--- src/rtl/pipeline_hazard_ctrl.sv ---
// Hazard and stall controller for a 5-stage pipeline: load-use bubbles, taken-branch squash,
// memory-wait freeze with timeout. Optional stall-cycle counter enabled by macro STALL_COUNTER_EN.
module pipeline_hazard_ctrl #(
  parameter int MEM_TIMEOUT = 255
) (
  input  logic        clk,
  input  logic        rst,
  input  logic [4:0]  id_rs_addr,
  input  logic [4:0]  id_rt_addr,
  input  logic        id_uses_rt,
  input  logic        ex_MemRead,
  input  logic [4:0]  ex_write_reg_addr,
  input  logic        branch_taken,
  input  logic        mem_access,
  input  logic        mem_ready,
  output logic        pc_en,
  output logic        if_id_en,
  output logic        id_ex_en,
  output logic        ex_mem_en,
  output logic        mem_wb_en,
  output logic        if_id_flush,
  output logic        id_ex_flush,
  output logic        mem_wb_flush,
  output logic        mem_timeout,
  output logic [31:0] stall_cycles
);

  typedef enum logic [1:0] {
    RUN      = 2'b00,
    MEM_WAIT = 2'b01,
    ERROR    = 2'b10
  } state_t;

  localparam logic [15:0] LP_WAIT_LAST = 16'(MEM_TIMEOUT - 1);

  state_t      r_state;
  state_t      w_next_state;
  logic [15:0] r_wait_cnt;
  logic [15:0] w_wait_next;
  logic        r_mem_timeout;
  logic        w_set_timeout;
  logic        w_load_use;
  logic        w_run_eval;
  logic        w_mem_hold;
  logic        w_all_off;

  assign w_load_use = ex_MemRead && (ex_write_reg_addr != 5'd0) &&
                      ((ex_write_reg_addr == id_rs_addr) ||
                       (id_uses_rt && (ex_write_reg_addr == id_rt_addr)));

  always_comb begin
    w_next_state  = r_state;
    w_wait_next   = r_wait_cnt;
    w_set_timeout = 1'b0;
    w_run_eval    = 1'b0;
    w_mem_hold    = 1'b0;
    w_all_off     = 1'b0;

    case (r_state)
      RUN: begin
        if (mem_access && !mem_ready) begin
          w_mem_hold   = 1'b1;
          w_next_state = MEM_WAIT;
          w_wait_next  = 16'd0;
        end else begin
          w_run_eval = 1'b1;
        end
      end
      MEM_WAIT: begin
        if (!mem_ready) begin
          w_mem_hold  = 1'b1;
          w_wait_next = r_wait_cnt + 16'd1;
          if (r_wait_cnt == LP_WAIT_LAST) begin
            w_next_state  = ERROR;
            w_set_timeout = 1'b1;
          end
        end else begin
          // The access completed: hazards frozen during the wait are honoured now.
          w_run_eval   = 1'b1;
          w_next_state = RUN;
        end
      end
      ERROR: begin
        w_all_off = 1'b1;
      end
      default: begin
        w_all_off    = 1'b1;
        w_next_state = RUN;
      end
    endcase

    pc_en        = 1'b1;
    if_id_en     = 1'b1;
    id_ex_en     = 1'b1;
    ex_mem_en    = 1'b1;
    mem_wb_en    = 1'b1;
    if_id_flush  = 1'b0;
    id_ex_flush  = 1'b0;
    mem_wb_flush = 1'b0;

    if (w_run_eval) begin
      // A taken branch squashes the ID instruction, so its load-use stall is moot.
      if (branch_taken) begin
        if_id_flush = 1'b1;
        id_ex_flush = 1'b1;
      end else if (w_load_use) begin
        pc_en       = 1'b0;
        if_id_en    = 1'b0;
        id_ex_flush = 1'b1;
      end
    end

    if (w_mem_hold) begin
      pc_en        = 1'b0;
      if_id_en     = 1'b0;
      id_ex_en     = 1'b0;
      ex_mem_en    = 1'b0;
      mem_wb_flush = 1'b1;
    end

    if (w_all_off || rst) begin
      pc_en        = 1'b0;
      if_id_en     = 1'b0;
      id_ex_en     = 1'b0;
      ex_mem_en    = 1'b0;
      mem_wb_en    = 1'b0;
      if_id_flush  = 1'b0;
      id_ex_flush  = 1'b0;
      mem_wb_flush = 1'b0;
    end
  end

  always_ff @(posedge clk) begin
    if (rst) begin
      r_state       <= RUN;
      r_wait_cnt    <= 16'd0;
      r_mem_timeout <= 1'b0;
    end else begin
      r_state    <= w_next_state;
      r_wait_cnt <= w_wait_next;
      if (w_set_timeout) begin
        r_mem_timeout <= 1'b1;
      end
    end
  end

  assign mem_timeout = r_mem_timeout;

`ifdef STALL_COUNTER_EN
  logic [31:0] r_stall_cycles;

  always_ff @(posedge clk) begin
    if (rst) begin
      r_stall_cycles <= 32'd0;
    end else if (!pc_en && (r_stall_cycles != 32'hFFFF_FFFF)) begin
      r_stall_cycles <= r_stall_cycles + 32'd1;
    end
  end

  assign stall_cycles = r_stall_cycles;
`else
  assign stall_cycles = 32'h0;
`endif

endmodule

--- config.mk ---
export PLATFORM = ihp-sg13g2
export DESIGN_NAME = pipeline_hazard_ctrl
export DESIGN_NICKNAME = d
export VERILOG_FILES = /design/src/rtl/pipeline_hazard_ctrl.sv
export SDC_FILE = /design/constraint.sdc
export NUM_CORES = 1
export LEC_CHECK = 0
export BUFFER_PORTS_ARGS = -buffer_cell sg13g2_buf_2
export CAP_MARGIN = 20
export CORE_ASPECT_RATIO = 0.5
export CORE_MARGIN = 25
export CORE_UTILIZATION = 30
export DETAILED_ROUTE_END_ITERATION = 10
export MAX_ROUTING_LAYER = Metal4
export RECOVER_POWER = 50
export SYNTH_ARGS = -nofsm -noshare
export SYNTH_HDL_FRONTEND = slang
export SYNTH_SLANG_ARGS = --single-unit
export TNS_END_PERCENT = 5
--- constraint.sdc ---
create_clock -name clk -period 1.5 [get_ports clk]
set_input_delay 0.45 -clock clk [delete_from_list [all_inputs] [get_ports clk]]
set_output_delay 0.45 -clock clk [all_outputs]
set_load 0.05 [all_outputs]
# Word-level counts from Yosys, hierarchy flattened
# Index checks and enable logic that the tools add are counted.
[classes]
addsub = 1
eq_ne = 8
mux = 34
bitwise = 1
n_reduce_logical = 13
[ops]
columns = ["operator", "n"]
rows = [
  ["2-to-1 mux 16 bit", 2],
  ["case mux 16 bit (2 select lines)", 1],
  ["2-to-1 mux 1 bit", 25],
  ["adder 16 x 1 -> 16 bit (second input constant)", 1],
  ["equality test 16 x 8 -> 1 bit (second input constant)", 1],
  ["equality test 5 bit", 2],
  ["2-to-1 mux 2 bit", 3],
  ["case mux 2 bit (3 select lines)", 1],
  ["AND reduction 3 bit", 2],
  ["nonzero test 5 bit", 1],
  ["logical AND 1 bit", 4],
  ["inequality test 2 bit (second input constant)", 2],
  ["case mux 1 bit (2 select lines)", 2],
  ["inequality test 3 bit (second input constant)", 1],
  ["equality test 2 x 1 -> 1 bit (second input constant)", 1],
  ["equality test 2 bit (second input constant)", 1],
  ["logical NOT 2 bit", 1],
  ["logical OR 1 bit", 2],
  ["nonzero test 2 bit", 1],
  ["OR reduction 2 bit", 1],
  ["logical NOT 1 bit", 1],
  ["inverter 1 bit", 1],
]
[totals]
ff_bits = 19
in_bits = 22
wordCells = 60

# Logic depth before layout (Yosys ltp)
# Gate-level depths: netlist of the first run.
[logic_depth]
ltp_word = 9
depth_mapped = 6

# Worst setup path after synthesis of the first run
# OpenSTA, ideal clock, no wires.
[synth_timing]
path_kind = "input port to output port"
from = "input rst"
to = "output pc_en"
t_arrival_ns = 2.084
t_required_ns = 1.050
setup_slack_ns = -1.034
path_stages = 4
path_buffers = 1
cell_sequence = "nor2_1 -> nor2b_1 -> nor2b_1 -> buf_1"
[synth_between]
elab_chain_len = 2
[synth_rtl]
columns = ["element", "line", "source"]
rows = [
  ["start: declaration", "7", "input logic rst,"],
  ["logical OR 1 bit", "121", "if (w_all_off || rst) begin"],
  ["2-to-1 mux 1 bit", "n/a", ""],
  ["end: declaration", "16", "output logic pc_en,"],
]
# No other way between the ends.

# Worst setup path in the final report of the first run
[layout_timing]
from = "input id_rt_addr[0]"
to = "output id_ex_flush"
[layout_between]
elab_chain_len = 8
[layout_rtl]
columns = ["element", "line", "source"]
rows = [
  ["start: declaration", "9", "input logic [4:0] id_rt_addr,"],
  ["equality test 5 bit", "49", "(id_uses_rt && (ex_write_reg_addr == id_rt_addr)));"],
  ["logical AND 1 bit", "49", ""],
  ["logical OR 1 bit", "48", "((ex_write_reg_addr == id_rs_addr) ||"],
  ["logical AND 1 bit", "47", "assign w_load_use = ex_MemRead && (ex_write_reg_addr != 5'd0) &&"],
  ["2-to-1 mux 1 bit", "106", "end else if (w_load_use) begin"],
  ["2-to-1 mux 1 bit", "103", "if (branch_taken) begin"],
  ["2-to-1 mux 1 bit", "101", "if (w_run_eval) begin"],
  ["2-to-1 mux 1 bit", "121", ""],
  ["end: declaration", "22", "output logic id_ex_flush,"],
]
# No other way between the ends.

==> results of run 1 <==
[cells in the mapped netlist (4+ instances only)]
| master | number | area share |
|---|---|---|
| nand2_1 | 6 | 0.019 |
| dfrbpq_1 | 19 | 0.40 |
| nor2_1 | 21 | 0.065 |
| nor3_1 | 7 | 0.027 |
| nand4_1 | 8 | 0.037 |
| inv_1 | 7 | 0.016 |
| buf_1 | 37 | 0.12 |
| xor2_1 | 16 | 0.10 |
| xnor2_1 | 4 | 0.025 |
| and2_1 | 5 | 0.019 |
| a21oi_1 | 5 | 0.019 |
| o21ai_1 | 7 | 0.027 |
| nor2b_1 | 4 | 0.016 |
[worst min-delay path: stages, from the launching register on]
cell and delay (ns):
dfrbpq_1 0.18, inv_1 0.03, a21oi_1 0.05
[final cells by class]
type                       instances  area [um2]  area share
multi-input combinational        104        1110      0.3762
sequential                        19       930.8      0.3153
timing repair buffer              40       424.6      0.1438
tie                               51       370.1      0.1254
clock buffer                       5       72.58     0.02459
inverter                           7       38.10     0.01291
clock inverter                     1       5.443    0.001844
[cell families (layout without fill, tap and decap cells)]
family / Yosys count / after routing / synth area share
flip-flops: 19 / 19 / 0.3989
AND/OR/NAND/NOR: 67 / 67 / 0.2675
buffers and inverters: 44 / 53 / 0.1314
other: 2 / 51 / 0.006221
XOR/XNOR: 20 / 20 / 0.1244
AO/OA/AOI/OAI: 17 / 17 / 0.07149
[power by group]
group | internal, W | total (W) | switching, W
Sequential | 0.000688 | 0.000691 | 0.00000209
Clock | 0.000124 | 0.000236 | 0.000112
Combinational | 0.0000568 | 0.000214 | 0.000157
Total | 0.000870 | 0.00114 | 0.000271
[routing by layer]
layer	GRT usage	vias up
Metal3	0.05829	25
Metal4	0.001169	0
Metal2	0.08466	489
Metal1	-	610
Metal5	-	-
[path summary, 6_finish.rpt]
check	cells past startpoint	slack, ns	endpoint	startpoint
worst max register to register	5	0.25	r_wait_cnt[11]	r_wait_cnt[1]
worst min register to register	2	0.29	mem_timeout	mem_timeout
worst min-delay path	2	0.29	mem_timeout	mem_timeout
worst max-delay path	7	-0.16	id_ex_flush	id_rt_addr[0]
[sequential cells by signal, indices dropped and copies added (netlist names)]
register     cells
r_wait_cnt      16
r_state          2
mem_timeout      1
[per-stage QoR]
| step | setup TNS [ns] | setup WS [ns] | power, W | cell area [um2] | utilization |
|---|---|---|---|---|---|
| after floorplan | -1.283 | -0.4166 | 0.0008666 | 2716 | - |
| after global placement | -0.5488 | -0.1909 | 0.0008897 | 2778 | 0.3709 |
| after detailed placement | -0.5751 | -0.2032 | 0.0008920 | 2778 | 0.3709 |
| after CTS | -0.3999 | -0.1374 | 0.001145 | 2950 | 0.3939 |
| after global routing | -0.5467 | -0.1990 | 0.001190 | 2952 | 0.3941 |
| final | -0.3876 | -0.1574 | 0.001141 | 2952 | 0.3941 |
[repair_timing]
item | in CTS | in global routing
setup endpoints to repair | 3 | 4
gates resized for setup | 9 | 2
pin swaps | 7 | 1
==> impl_metrics.py, run 1 <==
metrics = {
    "sta": {
        "min_period_ns": 1.657,
        "slew_violations": 0,
        "setup_ws_ns": -0.1574,
        "fmax_mhz": 603.3,
        "tightest_slew_ns": 0.3178,
        "rsz0062_at_grt": "yes",
        "skew_ns": 0.001522,
        "max_slew_margin": 0.8732,
        "finalSetupViolations": 3,
        "timing.final.crit_share": 1.105,
        "timing.hold.ws_ns": 0.2887,
        "drv_fanout": 0,
        "final-hold-violation-count": 0,
    },
    "drt": {
        "wl_metal2_um": 2450,
        "viasPerCell": 4.952,
        "metal3_length_um": 2427,
        "dr.pass1.iters": 4,
        "drt_iter0_markers": 49,
        "ant_nets": 0,
        "metal4_length_um": 139,
        "via_count": 1124,
        "drt_wl_total_um": 5018,
        "top_layer": "Metal4",
        "wire_per_inst_um": 22.11,
        "drc": 0,
    },
    "synth": {
        "syn-cell-area_um2": 2333,
        "synth_seq_area_share": 0.3989,
        "synth_area_per_cell_um2": 13.81,
        "synth_flop_cell": "dfrbpq_1",
        "ys_seq_elements": 19,
        "syn-instance-count": 169,
        "yosys.cell_types.count": 27,
        "yosys_warnings": 1,
    },
    "power": {
        "ir_worst_vdd_mv": 4.411,
        "power_density_nw_per_um2": 386.4,
        "p_leak_nw": 293.3,
    },
    "finish": {
        "final_nets": 250,
        "area_delta_synth_final_pct": 26.52,
        "layout_commonest_cell": "tielo",
        "stdcell_count": 227,
        "antennaDiodeCount": 0,
        "mostFrequentLayoutCells": "tielo (32), buf_2 (23), nor2_1 (20)",
        "drive_gt1_frac": 0.1894,
        "nFillCells": 481,
    },
    "global_route": {
        "grt_pass1_wl_um": 7725,
        "gr-total-overflow": 0,
        "grt_antenna_before_repair": 0,
        "grt_usage": 0.04907,
        "grt_max_degree": 9,
        "grt_pass1_vias": 1197,
    },
    "worst_setup_path": {
        "path_max_fanout": 2,
        "critPathBufInv": 2,
        "critical_path.slowest_cell": "nor4_2",
        "cpLargestDelayFamily": "simple AND/OR/NAND/NOR gates",
        "critPathKind": "input pin to output port",
        "worst_ep_required_time_ns": 1.05,
        "crit_path_end_kind": "output port",
        "critPathLaunchType": "input pin",
        "crit_arrival_ns": 1.21,
        "crit_path_cell_trace": "buf_16 > xor2_1 > nor4_2 > a22oi_1 > o21ai_1 > and2_1 > buf_8",
        "worst_path_largest_cell_delay_ns": 0.15,
    },
    "clock_tree": {
        "cts_setup_buffers": 0,
        "clk_pin_slew_ns": 0.04,
        "cts_sinks": 19,
        "insertion_delay_ns": 0.19,
        "cts_hold_buf": 0,
        "cts_inserted_buffers": 5,
        "root_buffer": "buf_4",
        "clk_path_buf_depth": 2,
        "cts_htree_levels": 2,
        "cts_tree": "built",
    },
    "place": {
        "dpl.cell_count": 221,
        "port_buffers": 30,
        "hpwl_um": 4287,
        "gp_congestion": 0.7483,
    },
    "floorplan": {
        "die_y_um": 112.4,
        "die-area_um2": 19630,
        "nWellTaps": 0,
        "pin_count": 63,
        "core_area_um2": 7490,
        "die_x_um": 174.7,
        "rows": 16,
        "start_util": 0.3115,
    },
    "min_path": {
        "worst_hold_path_type": "flip-flop to flip-flop",
    },
    "status": {
        "status": "finished with violations",
        "violations": "negative setup slack",
    },
    "run": {
        "maxCapViolations": 0,
    },
}
Note: power is estimated with default switching activity, not from simulation.
==> run 2, diff against run 1 <==
- ABC_AREA: default -> 1
==> impl_metrics.py, run 2 <==
metrics = {
    "floorplan": {
        "rows": 16,
        "core_area_um2": 7635,
        "die_x_um": 177.0,
        "die_y_um": 113.5,
        "start_util": 0.3170,
        "pin_count": 63,
        "die-area_um2": 20100,
        "nWellTaps": 0,
    },
    "drt": {
        "via_count": 1332,
        "wl_metal2_um": 2824,
        "drc": 0,
        "metal4_length_um": 162,
        "metal3_length_um": 2926,
        "drt_wl_total_um": 5912,
        "dr.pass1.iters": 4,
        "viasPerCell": 5.045,
        "ant_nets": 0,
        "drt_iter0_markers": 85,
        "wire_per_inst_um": 22.39,
    },
    "synth": {
        "synth_flop_cell": "dfrbpq_1",
        "yosys.area.top_type_share": 0.3846,
        "synth.most_common_cell": "buf_1",
        "syn-instance-count": 197,
        "ys_seq_elements": 19,
        "yosys.cell_types.count": 29,
        "synthTopCellsByCount": "buf_1 (34), inv_1 (23), nand2_1 (21)",
        "yosys-top-cells-area": "dfrbpq_1 (38%), buf_1 (10%), nand2_1 (6.3%), nor2_1 (6.0%), inv_1 (5.2%)",
        "syn-cell-area_um2": 2420,
        "yosys_warnings": 1,
        "synth_seq_area_share": 0.3846,
        "synth_area_per_cell_um2": 12.29,
        "synth_area_leader_cell": "dfrbpq_1",
    },
    "global_route": {
        "grt_antenna_before_repair": 0,
        "grt_pass1_vias": 1365,
        "grt_max_degree": 9,
        "grt_usage": 0.05428,
        "gr-total-overflow": 0,
        "grt_pass1_wl_um": 8827,
    },
    "clock_tree": {
        "root_buffer": "buf_4",
        "cts_tree": "built",
        "clk_path_buf_depth": 2,
        "insertion_delay_ns": 0.18,
        "clk_pin_slew_ns": 0.04,
        "cts_htree_levels": 2,
        "cts_hold_buf": 0,
        "cts_inserted_buffers": 5,
        "cts_sinks": 19,
    },
    "status": {
        "violations": "negative setup slack",
        "status": "finished with violations",
    },
    "worst_setup_path": {
        "critPathLaunch": "id_rt_addr[2]",
        "worst_ep_required_time_ns": 1.05,
        "critPathLaunchType": "input pin",
        "path_max_fanout": 2,
        "r2r_start": "r_wait_cnt[4]",
        "critPathKind": "input pin to output port",
        "crit_arrival_ns": 1.19,
        "worstRegToRegCells": 7,
        "crit_path_end_kind": "output port",
    },
    "finish": {
        "mostFrequentLayoutCells": "tielo (32), inv_1 (21), nand2_1 (20)",
        "final_core_util": 0.4294,
        "layout_commonest_cell": "tielo",
        "drive_gt1_frac": 0.2273,
        "final_nets": 287,
        "area_delta_synth_final_pct": 35.46,
        "antennaDiodeCount": 0,
        "largest_register": "r_wait_cnt",
        "largest_reg_flops": 16,
    },
    "place": {
        "port_buffers": 30,
        "gp_congestion": 0.7542,
        "hpwl_um": 4844,
    },
    "sta": {
        "timing.final.crit_share": 1.096,
        "finalSetupViolations": 3,
        "final-hold-violation-count": 0,
        "slew_violations": 0,
        "setup_ws_ns": -0.1435,
        "drv_fanout": 0,
        "fmax_mhz": 608.5,
        "tightest_slew_ns": 0.5543,
        "rsz0062_at_grt": "yes",
        "timing.hold.ws_ns": 0.2953,
        "min_period_ns": 1.643,
        "max_slew_margin": 0.7789,
        "skew_ns": 0.001787,
    },
    "power": {
        "ir_worst_vdd_mv": 5.078,
        "power_density_nw_per_um2": 357.3,
        "p_leak_nw": 290.0,
    },
    "min_path": {
        "hold_depth": 2,
        "worst_hold_path_type": "flip-flop to flip-flop",
        "min_from": "mem_timeout",
    },
    "run": {
        "maxCapViolations": 0,
    },
}
## run 2: worst paths after layout
path	end	slack [ns]
worst min register to register	mem_timeout	0.30
worst min-delay path	mem_timeout	0.30
worst max-delay path	if_id_en	-0.14
worst max register to register	r_wait_cnt[13]	0.25
## run 2: layout make-up
| cell class | count | area (um2) |
|---|---|---|
| Clock inverter | 1 | 5.443 |
| Fill cell | 470 | 4356 |
| Inverter | 25 | 163.3 |
| Tie cell | 51 | 370.1 |
| Multi-Input combinational cell | 116 | 1118 |
| Timing Repair Buffer | 47 | 618.7 |
| Clock buffer | 5 | 72.58 |
| Sequential cell | 19 | 930.8 |
## run 2: cells by family (layout without fill, tap and decap cells)
family / count (synthesis) / in the layout / synth area share
AO/OA/AOI/OAI: 26 / 26 / 0.1034
XOR/XNOR: 5 / 5 / 0.02999
buffers and inverters: 60 / 78 / 0.1634
flip-flops: 19 / 19 / 0.3846
other: 2 / 51 / 0.005997
AND/OR/NAND/NOR: 85 / 85 / 0.3126
## run 2: power breakdown
part           internal (W)  switching [W]  total [W]
Sequential         0.000688     0.00000123   0.000689
Clock              0.000124       0.000112   0.000237
Combinational     0.0000770       0.000168   0.000245
## run 2: per-layer routing
metal / up-vias / part of all wire / track usage
Metal3: 30 / 0.49 / 0.06468
Metal2: 603 / 0.48 / 0.09470
Metal5: - / 0 / -
Metal4: 0 / 0.027 / 0
Metal1: 699 / - / -
## run 2: worst max-delay path, stage by stage
cell and delay (ns):
buf_16 0.06, xor2_1 0.11, nor2_1 0.08, nand4_1 0.12, nand2_1 0.07, nand2_2 0.08, nor2_2 0.06, nor2_2 0.06
buf_8 0.10
## run 2: stage by stage
stage               std cells  area [um2]  worst slack, ns  total power [W]  TNS (ns)
floorplan                 246        2805          -0.3359        0.0008640    -1.357
global placement          257        2930          -0.1653        0.0008957   -0.4615
detailed placement        257        2930          -0.1897        0.0008973   -0.5328
CTS                       264        3206          -0.1017         0.001162   -0.2723
global route              264        3279          -0.1825         0.001216   -0.5103
finish                    264        3279          -0.1435         0.001172   -0.4028
## run 2: repair_timing
item / CTS / global route
pin swaps: 9 / 7
setup endpoints to repair: 3 / 4
resized for setup: 21 / 12
hold endpoints to repair: 0 / 0
setup buffers: 1 / 0
==> run 3, diff against run 2 <==
- MAX_ROUTING_LAYER: Metal4 -> default
==> impl_metrics.py, run 3 (synthesis gave the netlist of run 2 again) <==
metrics = {
    "power": {
        "ir_worst_vdd_mv": 5.037,
        "p_leak_nw": 290.1,
        "power_density_nw_per_um2": 358.2,
    },
    "global_route": {
        "grt_antenna_before_repair": 0,
        "grt_pass1_wl_um": 8784,
        "grt_pass1_vias": 1358,
        "grt_usage": 0.03890,
        "gr-total-overflow": 0,
        "grt_max_degree": 9,
    },
    "worst_setup_path": {
        "r2r_start": "r_wait_cnt[4]",
        "path_max_fanout": 3,
        "worst_path_largest_cell_delay_ns": 0.12,
        "rr_endpoint": "r_wait_cnt[13]",
        "critical_path.slowest_cell": "nand4_1",
        "crit_path_end_kind": "output port",
        "critPathMostFrequentCell": "nor2_2",
        "worst_ep_required_time_ns": 1.05,
        "crit_arrival_ns": 1.18,
        "crit_path_cell_trace": "buf_16 > xor2_1 > nor3_2 > nand4_1 > nand2_1 > nand2_2 > nor2_2 > nor2_2 > buf_8",
        "critPathKind": "input pin to output port",
        "critPathLaunchType": "input pin",
        "ff2ff_setup_slack_ns": 0.13,
        "worstRegToRegCells": 7,
    },
    "drt": {
        "via_count": 1330,
        "wire_per_inst_um": 22.41,
        "drc": 0,
        "drt_iter0_markers": 98,
        "viasPerCell": 5.038,
        "drt_wl_total_um": 5916,
        "dr.pass1.iters": 4,
        "ant_nets": 0,
    },
    "sta": {
        "max_slew_margin": 0.8820,
        "fmax_mhz": 613.0,
        "tightest_slew_ns": 0.2958,
        "min_period_ns": 1.631,
        "setup_ws_ns": -0.1313,
        "final-hold-violation-count": 0,
        "slew_violations": 0,
        "finalSetupViolations": 3,
        "rsz0062_at_grt": "yes",
        "drv_fanout": 0,
        "timing.final.crit_share": 1.088,
        "skew_ns": 0.003265,
    },
    "finish": {
        "largest_register": "r_wait_cnt",
        "stdcell_count": 264,
        "final_nets": 287,
        "antennaDiodeCount": 0,
        "area_delta_synth_final_pct": 35.46,
        "mostFrequentLayoutCells": "tielo (32), inv_1 (22), nand2_1 (20), buf_2 (20)",
        "largest_reg_flops": 16,
        "area.sequential_um2": 930.8,
        "layout_commonest_cell": "tielo",
        "nFillCells": 469,
        "drive_gt1_frac": 0.2273,
        "multiInputGateArea_um2": 1118,
        "final_core_util": 0.4294,
    },
    "floorplan": {
        "core_area_um2": 7635,
        "pin_count": 63,
        "die_y_um": 113.5,
        "die_x_um": 177.0,
        "rows": 16,
        "nWellTaps": 0,
        "start_util": 0.3170,
        "die-area_um2": 20100,
    },
    "status": {
        "status": "finished with violations",
        "violations": "negative setup slack",
    },
    "min_path": {
        "hold_depth": 2,
        "worst_hold_path_type": "flip-flop to flip-flop",
        "whs_endpoint": "mem_timeout",
        "min_from": "mem_timeout",
    },
    "place": {
        "gp_congestion": 0.5993,
        "port_buffers": 30,
        "dpl.cell_count": 257,
        "hpwl_um": 4844,
    },
    "clock_tree": {
        "insertion_delay_ns": 0.19,
        "clk_pin_slew_ns": 0.04,
        "clk_path_buf_depth": 2,
        "cts_tree": "built",
        "cts_sinks": 19,
        "cts_htree_levels": 2,
        "cts_hold_buf": 0,
        "cts_inserted_buffers": 5,
        "root_buffer": "buf_4",
    },
    "run": {
        "maxCapViolations": 0,
    },
}
run 3: cell count changes in the layout (fill, tap and decap cells not counted):
cell,delta
buf_1,-1
buf_2,+1
inv_1,+1
inv_2,-1
run 3: repair_timing:
item,CTS,global route
pin swaps,9,7
setup buffers,1,0
resized for setup,21,12
endpoints found under the setup margin,3,4
run 3: power by group:
group	internal, W	switching, W
Combinational	0.0000772	0.000169
Clock	0.000124	0.000114
Sequential	0.000688	0.00000120
Total	0.000890	0.000284
run 3: cell type report:
class / count / area share
clock buffer: 5 / 0.02214
clock inverter: 1 / 0.001660
inverter: 25 / 0.04925
multi-input combinational: 116 / 0.3409
sequential: 19 / 0.2839
tie: 51 / 0.1129
timing repair buffer: 47 / 0.1893
run 3: metal layers:
layer	vias up	routed length [um]	share of wire	track usage
Metal4	0	89	0.015	0
Metal5	-	0	0	0
Metal3	28	2910	0.49	0.06468
Metal2	603	2917	0.49	0.09470
Metal1	699	-	-	-
run 3: metrics by stage:
| stage | area [um2] | TNS [ns] | hold slack (ns) | power, W | worst slack, ns |
|---|---|---|---|---|---|
| final | 3279 | -0.3690 | 0.2952 | 0.001174 | -0.1313 |
| after global routing | 3279 | -0.5195 | 0.3279 | 0.001216 | -0.1825 |
| after CTS | 3206 | -0.2723 | 0.3018 | 0.001162 | -0.1017 |
| after detailed placement | 2930 | -0.5328 | 0.2902 | 0.0008973 | -0.1897 |
| after global placement | 2930 | -0.4615 | 0.2895 | 0.0008957 | -0.1653 |
| after floorplan | 2805 | -1.357 | 0.2745 | 0.0008640 | -0.3359 |
run 3: worst max-delay path, delay by kind of cell:
kind                   cells  cell delay, ns
AND/OR/NAND/NOR            6            0.48
buffers and inverters      2            0.15
XOR/XNOR                   1            0.10
run 3: worst max path at each step:
stage                    startpoint  endpoint  slack, ns  cells after the start
2_1_floorplan                   rst     pc_en      -0.34                      6
3_3_place_gp   ex_write_reg_addr[2]  if_id_en      -0.17                      9
3_5_place_dp   ex_write_reg_addr[2]     pc_en      -0.19                      9
4_1_cts               id_rt_addr[2]     pc_en      -0.10                      9
5_1_grt        ex_write_reg_addr[4]  if_id_en      -0.18                     10
6_report       ex_write_reg_addr[2]  if_id_en      -0.13                      9
